==> src/rtl/uart_packet_tx.sv <==
// ---------------------------------------------------------------------------
// uart_packet_tx
//
// Packet-framed UART transmitter. A host appends bytes into an internal
// buffer and then commits the packet. The block sends the bytes as 8N1
// frames with no idle time between frames. It then holds the line high for
// a guaranteed idle gap, so a receiver can find end-of-packet by detecting
// an idle period.
//
// Parameters:
//   CLOCK_FREQUENCY  system clock in Hz
//   BAUD_RATE        line rate in bit/s (cycles per bit = CLOCK_FREQUENCY / BAUD_RATE)
//   MAX_LEN          buffer depth in bytes (power of two, 2..256)
//   GAP_BYTES        post-packet idle gap in byte periods (minimum 1)
//
// Optional feature macro: UART_PKT_CHECKSUM_EN
//   When defined, one extra frame follows the payload. It carries the two's
//   complement of the 8-bit payload sum, so payload plus checksum adds to
//   0x00 mod 256. When undefined, no accumulator logic is built.
//
// Ports:
//   clock         system clock, rising edge
//   reset         asynchronous, active-high reset
//   uart_tx_pin   serial line, idle high (registered)
//   pkt_data_in   byte to append to the packet buffer
//   pkt_write_en  append strobe, one byte per cycle
//   pkt_commit    start transmitting the loaded packet
//   busy          high from commit acceptance until the end of the gap
//   buffer_full   buffer holds MAX_LEN bytes
//   byte_count    number of bytes currently loaded
//   overflow      sticky flag: a write was dropped (cleared at pkt_sent)
//   pkt_sent      one-cycle pulse on the final cycle of the idle gap
// ---------------------------------------------------------------------------
module uart_packet_tx #(
  parameter int CLOCK_FREQUENCY = 27000000,
  parameter int BAUD_RATE       = 115200,
  parameter int MAX_LEN         = 32,
  parameter int GAP_BYTES       = 2
) (
  input  logic                      clock,
  input  logic                      reset,
  output logic                      uart_tx_pin,
  input  logic [7:0]                pkt_data_in,
  input  logic                      pkt_write_en,
  input  logic                      pkt_commit,
  output logic                      busy,
  output logic                      buffer_full,
  output logic [$clog2(MAX_LEN):0]  byte_count,
  output logic                      overflow,
  output logic                      pkt_sent
);

  localparam int BAUD_DIVISOR = CLOCK_FREQUENCY / BAUD_RATE;
  localparam int CNT_W        = $clog2(MAX_LEN) + 1;
  localparam int IDX_W        = $clog2(MAX_LEN);
  localparam int BAUD_W       = (BAUD_DIVISOR > 1) ? $clog2(BAUD_DIVISOR) : 1;
  localparam int GAP_CYCLES   = GAP_BYTES * 10 * BAUD_DIVISOR;
  localparam int GAP_W        = $clog2(GAP_CYCLES + 1);

  typedef enum logic [1:0] {
    IDLE = 2'd0,
    SEND = 2'd1,
    GAP  = 2'd2
  } state_t;

  state_t state;
  state_t state_next;

  logic              tx_reg;
  logic              tx_next;
  logic [BAUD_W-1:0] baud_cnt;
  logic [3:0]        bit_idx;
  logic [IDX_W-1:0]  byte_idx;
  logic [GAP_W-1:0]  gap_cnt;
  logic [7:0]        buffer [MAX_LEN];

  logic              write_ok;
  logic              write_drop;
  logic [CNT_W-1:0]  count_after;
  logic              commit_ok;
  logic              baud_tick;
  logic              last_payload;
  logic              last_frame;
  logic              gap_end;
  logic [7:0]        cur_byte;

  // Writes only land in IDLE with room left. Every other write is dropped
  // and flagged, including writes that arrive while a packet is in flight.
  assign write_ok    = pkt_write_en && (state == IDLE) && !buffer_full;
  assign write_drop  = pkt_write_en && !write_ok;

  // A commit in the same cycle as an accepted write sees the byte that
  // write adds, so a write-plus-commit on an empty buffer sends one byte.
  assign count_after = byte_count + {{(CNT_W-1){1'b0}}, write_ok};
  assign commit_ok   = (state == IDLE) && pkt_commit && (count_after != '0);

  assign baud_tick    = (baud_cnt == BAUD_W'(BAUD_DIVISOR - 1));
  assign last_payload = ({1'b0, byte_idx} == (byte_count - CNT_W'(1)));
  assign gap_end      = (gap_cnt == GAP_W'(GAP_CYCLES - 1));

`ifdef UART_PKT_CHECKSUM_EN
  // The running sum covers every payload frame already finished. When the
  // last payload frame ends, the sum is complete at the same edge that
  // starts the checksum frame, so its data bits always see the final value.
  logic [7:0] csum_acc;
  logic       csum_phase;

  assign cur_byte   = csum_phase ? (8'd0 - csum_acc) : buffer[byte_idx];
  assign last_frame = csum_phase;
`else
  assign cur_byte   = buffer[byte_idx];
  assign last_frame = last_payload;
`endif

  assign busy        = (state != IDLE);
  assign buffer_full = (byte_count == CNT_W'(MAX_LEN));
  assign pkt_sent    = (state == GAP) && gap_end;
  assign uart_tx_pin = tx_reg;

  // State register.
  always_ff @(posedge clock or posedge reset) begin
    if (reset) begin
      state <= IDLE;
    end else begin
      state <= state_next;
    end
  end

  // Next-state and next line level. The line level is registered, so the
  // value chosen here appears on the pin one cycle later. That is why the
  // start bit is chosen in the commit cycle, and why each bit's successor
  // is chosen on the last cycle of the current bit.
  always_comb begin
    state_next = state;
    tx_next    = tx_reg;
    case (state)
      IDLE: begin
        tx_next = 1'b1;
        if (commit_ok) begin
          state_next = SEND;
          tx_next    = 1'b0;
        end
      end
      SEND: begin
        if (baud_tick) begin
          if (bit_idx == 4'd9) begin
            if (last_frame) begin
              state_next = GAP;
              tx_next    = 1'b1;
            end else begin
              tx_next = 1'b0;
            end
          end else if (bit_idx == 4'd8) begin
            tx_next = 1'b1;
          end else begin
            tx_next = cur_byte[bit_idx[2:0]];
          end
        end
      end
      GAP: begin
        tx_next = 1'b1;
        if (gap_end) begin
          state_next = IDLE;
        end
      end
      default: begin
        state_next = IDLE;
        tx_next    = 1'b1;
      end
    endcase
  end

  // Serializer datapath: line register, bit timing, frame sequencing and
  // the idle-gap counter. bit_idx 0 is the start bit, 1..8 are d0..d7 and
  // 9 is the stop bit. A new frame starts on the same edge that ends the
  // previous stop bit, so frames sit back to back.
  always_ff @(posedge clock or posedge reset) begin
    if (reset) begin
      tx_reg   <= 1'b1;
      baud_cnt <= '0;
      bit_idx  <= '0;
      byte_idx <= '0;
      gap_cnt  <= '0;
`ifdef UART_PKT_CHECKSUM_EN
      csum_acc   <= '0;
      csum_phase <= 1'b0;
`endif
    end else begin
      tx_reg <= tx_next;
      case (state)
        IDLE: begin
          if (commit_ok) begin
            baud_cnt <= '0;
            bit_idx  <= '0;
            byte_idx <= '0;
`ifdef UART_PKT_CHECKSUM_EN
            csum_acc   <= '0;
            csum_phase <= 1'b0;
`endif
          end
        end
        SEND: begin
          if (baud_tick) begin
            baud_cnt <= '0;
            if (bit_idx == 4'd9) begin
              bit_idx <= '0;
`ifdef UART_PKT_CHECKSUM_EN
              if (!csum_phase) begin
                csum_acc <= csum_acc + cur_byte;
                if (last_payload) begin
                  csum_phase <= 1'b1;
                end else begin
                  byte_idx <= byte_idx + IDX_W'(1);
                end
              end else begin
                gap_cnt <= '0;
              end
`else
              if (!last_payload) begin
                byte_idx <= byte_idx + IDX_W'(1);
              end else begin
                gap_cnt <= '0;
              end
`endif
            end else begin
              bit_idx <= bit_idx + 4'd1;
            end
          end else begin
            baud_cnt <= baud_cnt + BAUD_W'(1);
          end
        end
        GAP: begin
          gap_cnt <= gap_cnt + GAP_W'(1);
        end
        default: begin
          baud_cnt <= '0;
        end
      endcase
    end
  end

  // Byte count and sticky overflow. Both clear together on the final gap
  // cycle. That clear takes priority over a dropped write in the same cycle,
  // so the next packet starts with a clean flag.
  always_ff @(posedge clock or posedge reset) begin
    if (reset) begin
      byte_count <= '0;
      overflow   <= 1'b0;
    end else if (pkt_sent) begin
      byte_count <= '0;
      overflow   <= 1'b0;
    end else begin
      if (write_ok) begin
        byte_count <= count_after;
      end
      if (write_drop) begin
        overflow <= 1'b1;
      end
    end
  end

  // Packet storage. It has no reset because byte_count controls which
  // entries are valid.
  always_ff @(posedge clock) begin
    if (write_ok) begin
      buffer[byte_count[IDX_W-1:0]] <= pkt_data_in;
    end
  end

endmodule

==> config.mk <==
export PLATFORM = ihp-sg13g2
export DESIGN_NAME = uart_packet_tx
export DESIGN_NICKNAME = d
export VERILOG_FILES = /design/src/rtl/uart_packet_tx.sv
export SDC_FILE = /design/constraint.sdc
export NUM_CORES = 1
export LEC_CHECK = 0
export BUFFER_PORTS_ARGS = -buffer_cell sg13g2_buf_4
export CELL_PAD_IN_SITES_DETAIL_PLACEMENT = 2
export CELL_PAD_IN_SITES_GLOBAL_PLACEMENT = 2
export CORE_ASPECT_RATIO = 2
export CORE_UTILIZATION = 42
export CTS_CLUSTER_DIAMETER = 60
export CTS_CLUSTER_SIZE = 5
export DETAILED_ROUTE_END_ITERATION = 8
export PLACE_DENSITY = 0.8
export SLEW_MARGIN = 5
export SYNTH_ARGS = -nofsm -noshare
export SYNTH_HDL_FRONTEND = slang
export SYNTH_SLANG_ARGS = --single-unit
==> constraint.sdc <==
create_clock -name clock -period 1.6 [get_ports clock]
set_clock_uncertainty 0.2 [all_clocks]
set_input_delay 0.24 -clock clock [delete_from_list [all_inputs] [get_ports clock]]
set_output_delay 0.24 -clock clock [all_outputs]
set_load 0.05 [all_outputs]
==> results of run 1 <==
final timing paths:
kind | endpoint | slack, ns | start
min | baud_cnt[7]$_DFFE_PP0P_ | 0.1 | baud_cnt[7]$_DFFE_PP0P_
max reg2reg | byte_idx[0]$_DFFE_PP0P_ | -0.25 | byte_idx[3]$_DFFE_PP0P_
min reg2reg | baud_cnt[7]$_DFFE_PP0P_ | 0.1 | baud_cnt[7]$_DFFE_PP0P_
min in group asynchronous | baud_cnt[4]$_DFFE_PP0P_ | 0.45 | reset
max | byte_idx[0]$_DFFE_PP0P_ | -0.25 | byte_idx[3]$_DFFE_PP0P_
max in group asynchronous | byte_idx[2]$_DFFE_PP0P_ | 0.40 | reset
synth_stat cells, drive strengths merged:
cell type  number  area share
a21o            5      0.0024
a21oi          33       0.012
a221oi          5      0.0027
a22oi          14      0.0057
and2           11      0.0038
and3            1     0.00048
and4            1     0.00055
buf           124       0.044
dfrbpq        296        0.55
inv            27      0.0059
mux2          296        0.20
mux4           61       0.088
nand2          38       0.011
nand2b         20      0.0070
nand3          19      0.0065
nand3b          2     0.00096
nand4           5      0.0021
nor2           68       0.019
nor2b          15      0.0053
nor3           23      0.0081
nor4           13      0.0066
o21ai          32       0.011
or2            10      0.0034
or3             4      0.0019
or4             2      0.0011
tiehi           1     0.00027
xnor2           3      0.0016
xor2            2      0.0011
cell type report:
cell class                      count  area (um^2)
Fill cell                        3331        27200
Sequential cell                   296        14500
Multi-Input combinational cell    683        10900
Timing Repair Buffer              306         3900
Clock buffer                       84         3710
Tie cell                          256         1860
Inverter                           27          167
Clock inverter                      1         5.44
report_power, final:
group | internal [mW] | switching [mW]
Clock | 7.39 | 2.97
Sequential | 11.2 | 0.454
Combinational | 1.52 | 1.50
Total | 20.1 | 4.93
sequential cells by signal (all words and copies together) (netlist names):
name         cells
buffer         256
byte_idx         5
byte_count       6
uart_tx_pin      1
bit_idx          4
state            2
gap_cnt         13
baud_cnt         8
overflow         1
critical path: cells and delay by family, from the launching register on:
family | cells | cell delay (ns)
AND/OR/NAND/NOR | 4 | 0.59
AO/OA/AOI/OAI | 2 | 0.33
flip-flops | 1 | 0.21
buffers and inverters | 3 | 0.41
cell usage in the layout (no fill, tap or decap), types with 3 or more instances in the layout:
| master | netlist | layout |
|---|---|---|
| tiehi | 1 | 256 |
| dfrbpq_2 | 0 | 10 |
| and2_1 | 11 | 10 |
| buf_16 | 1 | 87 |
| a21oi_1 | 31 | 22 |
| nand4_1 | 5 | 5 |
| nor2_1 | 66 | 50 |
| buf_2 | 23 | 46 |
| nor4_1 | 10 | 6 |
| mux4_1 | 61 | 61 |
| mux2_1 | 296 | 295 |
| nor3_1 | 22 | 18 |
| o21ai_1 | 32 | 32 |
| nor2b_2 | 1 | 3 |
| nor4_2 | 3 | 7 |
| xnor2_1 | 3 | 3 |
| dfrbpq_1 | 296 | 286 |
| nand2_1 | 37 | 29 |
| inv_2 | 3 | 5 |
| a221oi_1 | 5 | 5 |
| buf_1 | 79 | 147 |
| buf_4 | 16 | 38 |
| a21o_1 | 5 | 4 |
| dlygate4sd3_1 | 0 | 10 |
| nand2b_2 | 1 | 4 |
| inv_1 | 23 | 21 |
| nand2_2 | 1 | 9 |
| a21oi_2 | 2 | 11 |
| a22oi_1 | 14 | 14 |
| or3_1 | 4 | 4 |
| nor2_2 | 2 | 18 |
| buf_8 | 5 | 62 |
| nand3_1 | 19 | 19 |
| nand2b_1 | 19 | 16 |
| or2_1 | 10 | 10 |
| nor3_2 | 1 | 5 |
| nor2b_1 | 14 | 12 |
stage by stage:
step / hold WS, ns / util
after global placement: 0.0774 / 0.482
after CTS: 0.000913 / 0.554
after detailed placement: 0.0894 / 0.482
after global routing: 0.0865 / 0.564
after floorplan: 0.0622 / -
final: 0.0964 / 0.564
cells by family (layout without fill, tap and decap cells):
family | count (synthesis) | after routing | synth area share
compound gates | 89 | 89 | 0.0335
xor+xnor | 5 | 5 | 0.00273
buf+inv | 151 | 418 | 0.0503
flops | 296 | 296 | 0.546
mux | 357 | 357 | 0.290
other cells | 1 | 256 | 0.000273
simple gates | 232 | 232 | 0.0771
routing by layer:
metal / vias up / global-route usage / wire length [um]
Metal5: - / 0 / 8
Metal1: 5159 / - / -
Metal2: 5671 / 0.325 / 45100
Metal3: 369 / 0.123 / 22900
Metal4: 4 / 0.0113 / 4310
what timing repair did:
action                                  in CTS  in global routing
pin swaps                                   40                 20
endpoints found under the hold margin       21                  7
endpoints found under the setup margin     157                221
resized for setup                           47                 65
hold buffers                                 8                  2
setup buffers                               37                 29
==> out/qor.csv, run 1 <==
stage;metric;value;unit
worst_setup_path;cp.required;1.59;ns
clock_tree;cts.clk_slew.worst_paths;0.02;ns
clock_tree;tritoncts_clock_tree;done;
grt;initial_antenna_violation_count;1;
sta;timing_worst_slew_pin_value;0.363;ns
placed_design;dp_hpwl;46800;um
floorplan;die_height;391;um
sta;minimum_clock_period_after_layout;1.85;ns
floorplan;fp.dieW;213;um
sta;max_fanout_violation_count;1;
logic_synthesis;yosysWarningCount;1;
sta;period_utilisation_layout;1.16;
drt;final_routed_wirelength;72300;um
clock_tree;max-clock-path-buffers;3;
outcome;status;finished with violations;
sta;setup_repair_after_global_routing_missed_its_margin;true;
cells_and_area;post-route-cell-area;35100;um^2
logic_synthesis;synthCells;1131;
drt;dr.pass1.iters;5;
sta;setup_viol_count_final;137;
drt;drt_iter0_markers;730;
cells_and_area;drive_gt1_frac;0.188;
clock_tree;number_of_clock_buffers_inserted_by_tritoncts;77;
power;total_power;25.0;mW
sta;postLayoutSetupSlackWorst;-0.255;ns
clock_tree;clock_latency;0.33;ns
floorplan;initial_standard_cell_utilization_of_the_core;0.426;
cells_and_area;syn2layout_area_growth;32.2;%
worst_setup_path;worstPathCellList;buf_2, nand2_2, nor3_1, nand3_1, a221oi_1, buf_2, buf_8, or3_1, a21oi_2;
logic_synthesis;synth.ff_latch_count;296;
power;pwr_density_cell;714;nW/um^2
power;vdd.ir_drop.worst;26200;uV
worst_hold_path;hold_path_depth;2;
outcome;violations_in_the_final_reports;fanout limit, setup timing;
sta;maximum_clock_frequency;0.539;GHz
worst_setup_path;crit_path_max_incr_delay;0.23;ns
worst_setup_path;path_common_cell;buf_2;
sta;hold_violations;0;
grt;grt_pass1_vias;11200;
drt;vias;11200;
floorplan;core.rowCount;93;
cells_and_area;antenna-diode-count;0;
drt;antenna_violating_nets_post_route;0;
worst_setup_path;start_kind;flop;
placed_design;placed_cell_area;30000;um^2
placed_design;numPortBuffers;22;
worst_setup_path;worst_path_max_delay_cell;a221oi_1;
drt;detail_route.vias_per_cell;6.78;
grt;grtUsageTotal;0.110;
clock_tree;ctsHtreeMaxLevel;4;
sta;setup-tns-final;-12.44;ns
floorplan;design.die.area;83100;um^2
worst_setup_path;reg2regPathDepth;9;
floorplan;io-pin-count;23;
power;power_leakage;1980;nW
placed_design;setup_ws_pre_cts;-0.162;ns
clock_tree;clock_sink_count;296;
worst_setup_path;setup.worst_path.end_class;flop;
floorplan;nWellTaps;0;
job;max_capacitance_violation_count;0;
logic_synthesis;synth_sequential_area_ratio;0.546;
worst_setup_path;timing.critical_path.fanout_max;5;
grt;pin_count_of_the_biggest_net_entering_global_routing;17;
worst_setup_path;path_class;flop to flop;
sta;max_slew_margin;0.855;
placed_design;gp_routability_congestion;0.456;
logic_synthesis;netlist_area;26500;um^2
logic_synthesis;synth.avg_cell_area;23.5;um^2
clock_tree;clock_tree.root_cell;buf_16;
drt;drcViolationCount;0;
floorplan;core_area;62300;um^2
worst_setup_path;worstPathArrival;1.85;ns
drt;routedWlPerCell;43.8;um
worst_hold_path;worst_hold_path_type;flop to flop;
logic_synthesis;ys_types;41;
grt;first_pass_grt_wire_length;98900;um
cells_and_area;design.final.nets;1659;
cells_and_area;stdcell_count;1653;
placed_design;placedCellCount;1493;
grt;gr-total-overflow;0;
sta;timing.final.max_slew_violations;0;
(Power assumes the default switching activity.)
==> inputs of run 2 (changes only) <==
RECOVER_POWER = 25   (was unset)
==> out/qor.csv, run 2 (synthesized netlist as in run 1, its figures left out) <==
stage;metric;value;unit
grt;gr-total-overflow;0;
worst_setup_path;worstPathCellList;buf_2, nand2_2, nor3_1, nand3_1, a221oi_1, buf_2, buf_8, or3_1, a21oi_2;
cells_and_area;multi_input_comb_area;10900;um^2
placed_design;gp_routability_congestion;0.456;
floorplan;io-pin-count;23;
clock_tree;number_of_clock_buffers_inserted_by_tritoncts;77;
worst_setup_path;start_kind;flop;
worst_setup_path;timing.critical_path.fanout_max;5;
clock_tree;cts.clk_slew.worst_paths;0.02;ns
cells_and_area;largest_register_ff_count;256;
power;total_power;25.0;mW
cells_and_area;area_used_by_sequential_logic_in_the_layout;14500;um^2
outcome;status;finished with violations;
floorplan;fp.dieW;213;um
drt;drcViolationCount;0;
drt;vias;11200;
worst_setup_path;worst_path_max_delay_cell;a221oi_1;
clock_tree;clock_latency;0.33;ns
floorplan;core.rowCount;93;
grt;pin_count_of_the_biggest_net_entering_global_routing;17;
floorplan;nWellTaps;0;
power;switching_power_share_of_the_total;0.197;
drt;dr.pass1.iters;5;
cells_and_area;drive_gt1_frac;0.179;
cells_and_area;fillers;3338;
drt;detail_route.vias_per_cell;6.79;
floorplan;core_area;62300;um^2
worst_setup_path;path_common_cell;buf_2;
clock_tree;clock_sink_count;296;
cells_and_area;utilization;0.562;
clock_tree;tritoncts_clock_tree;done;
sta;period_utilisation_layout;1.14;
drt;final_routed_wirelength;72400;um
power;vdd.ir_drop.worst;26200;uV
drt;drt_iter0_markers;729;
job;max_capacitance_violation_count;0;
placed_design;dp_hpwl;46800;um
grt;grtUsageTotal;0.110;
cells_and_area;layout.cells.most_common;mux2_1;
worst_setup_path;worstPathArrival;1.81;ns
sta;postLayoutSetupSlackWorst;-0.219;ns
sta;timing.final.max_slew_violations;0;
cells_and_area;syn2layout_area_growth;31.9;%
sta;timing_worst_slew_pin_value;0.363;ns
placed_design;placedCellCount;1493;
power;pwr_density_cell;714;nW/um^2
floorplan;design.die.area;83100;um^2
cells_and_area;design.final.nets;1659;
floorplan;initial_standard_cell_utilization_of_the_core;0.426;
worst_setup_path;setup.worst_path.end_class;flop;
sta;minimum_clock_period_after_layout;1.82;ns
worst_setup_path;reg2reg_setup_slack;-0.22;ns
clock_tree;ctsHtreeMaxLevel;4;
sta;max_slew_margin;0.855;
grt;grt_pass1_vias;11200;
worst_setup_path;path_class;flop to flop;
drt;antenna_violating_nets_post_route;0;
sta;hold_violations;0;
placed_design;numPortBuffers;22;
outcome;violations_in_the_final_reports;fanout limit, setup timing;
power;power_frac_comb;0.119;
power;power.clock.fraction;0.415;
power;intPower;20.1;mW
sta;setup_repair_after_global_routing_missed_its_margin;true;
cells_and_area;commonest_non_fill_non_tap_cells_in_the_layout;mux2_1, dfrbpq_1, tiehi, buf_1, buf_16;
worst_setup_path;crit_path_max_incr_delay;0.23;ns
grt;first_pass_grt_wire_length;98900;um
clock_tree;clock_tree.root_cell;buf_16;
worst_setup_path;cp.required;1.59;ns
cells_and_area;stdcell_count;1653;
cells_and_area;antenna-diode-count;0;
power;power_leakage;1980;nW
clock_tree;max-clock-path-buffers;3;
sta;setup_viol_count_final;136;
sta;maximum_clock_frequency;0.550;GHz
sta;max_fanout_violation_count;1;
power;netSwitchingPower;4.92;mW
grt;initial_antenna_violation_count;1;
floorplan;die_height;391;um
drt;routedWlPerCell;43.8;um
sta;timing.hold.ws;0.0964;ns
worst_hold_path;worst_hold_path_type;flop to flop;
power;seq_power_share;0.466;
==> run 2: worst paths after layout <==
path | from | end | cells after the start
max reg2reg | byte_idx[3]$_DFFE_PP0P_ | byte_idx[0]$_DFFE_PP0P_ | 9
max | byte_idx[3]$_DFFE_PP0P_ | byte_idx[0]$_DFFE_PP0P_ | 9
min in group asynchronous | reset | baud_cnt[4]$_DFFE_PP0P_ | 3
max in group asynchronous | reset | byte_idx[2]$_DFFE_PP0P_ | 5
min reg2reg | baud_cnt[7]$_DFFE_PP0P_ | baud_cnt[7]$_DFFE_PP0P_ | 2
min | baud_cnt[7]$_DFFE_PP0P_ | baud_cnt[7]$_DFFE_PP0P_ | 2
==> run 2: area by class of cell <==
cell class | instances | area share
inverter | 27 | 0.00477
tie | 256 | 0.0531
timing repair buffer | 306 | 0.109
clock buffer | 84 | 0.106
clock inverter | 1 | 0.000155
sequential | 296 | 0.415
multi-input combinational | 683 | 0.313
==> run 2: critical path, delay by kind of cell, from the launching register on <==
kind | cells | cell delay (ns)
simple gates | 4 | 0.57
compound gates | 2 | 0.32
buf+inv | 3 | 0.39
flops | 1 | 0.21
==> run 2: metal layers <==
layer,vias up,part of all wire,routed length (um),track usage
Metal1,5161,-,-,-
Metal2,5673,0.62,44800,0.325
Metal3,394,0.32,23000,0.123
Metal4,0,0.064,4640,0.0113
Metal5,-,0,0,0
==> run 2: timing repair <==
| item | CTS | global route |
|---|---|---|
| gates cloned | 0 | 0 |
| pin swaps | 40 | 20 |
| setup endpoints to repair | 157 | 221 |
| endpoints found under the hold margin | 21 | 7 |
| hold buffers | 8 | 2 |
| setup buffers | 37 | 29 |
| resized for setup | 47 | 65 |
==> run 2: through the flow <==
step / setup TNS [ns] / setup slack, ns / area (um^2)
after floorplan: -16.02 / -0.258 / 28600
after global placement: -2.31 / -0.207 / 30000
after detailed placement: -3.20 / -0.162 / 30000
after CTS: -1.49 / -0.119 / 34500
after global routing: -30.50 / -0.330 / 35000
final: -11.07 / -0.219 / 35000
==> run 2: power groups by stage <==
stage                     combinational [mW]  clock [mW]  sequential [mW]
final                                   2.97        10.4             11.7
after global routing                    3.16        10.7             11.7
after CTS                               2.76        10.3             11.6
after detailed placement                2.54           0             11.7
after global placement                  2.47           0             11.7
after floorplan                         1.75           0             11.6
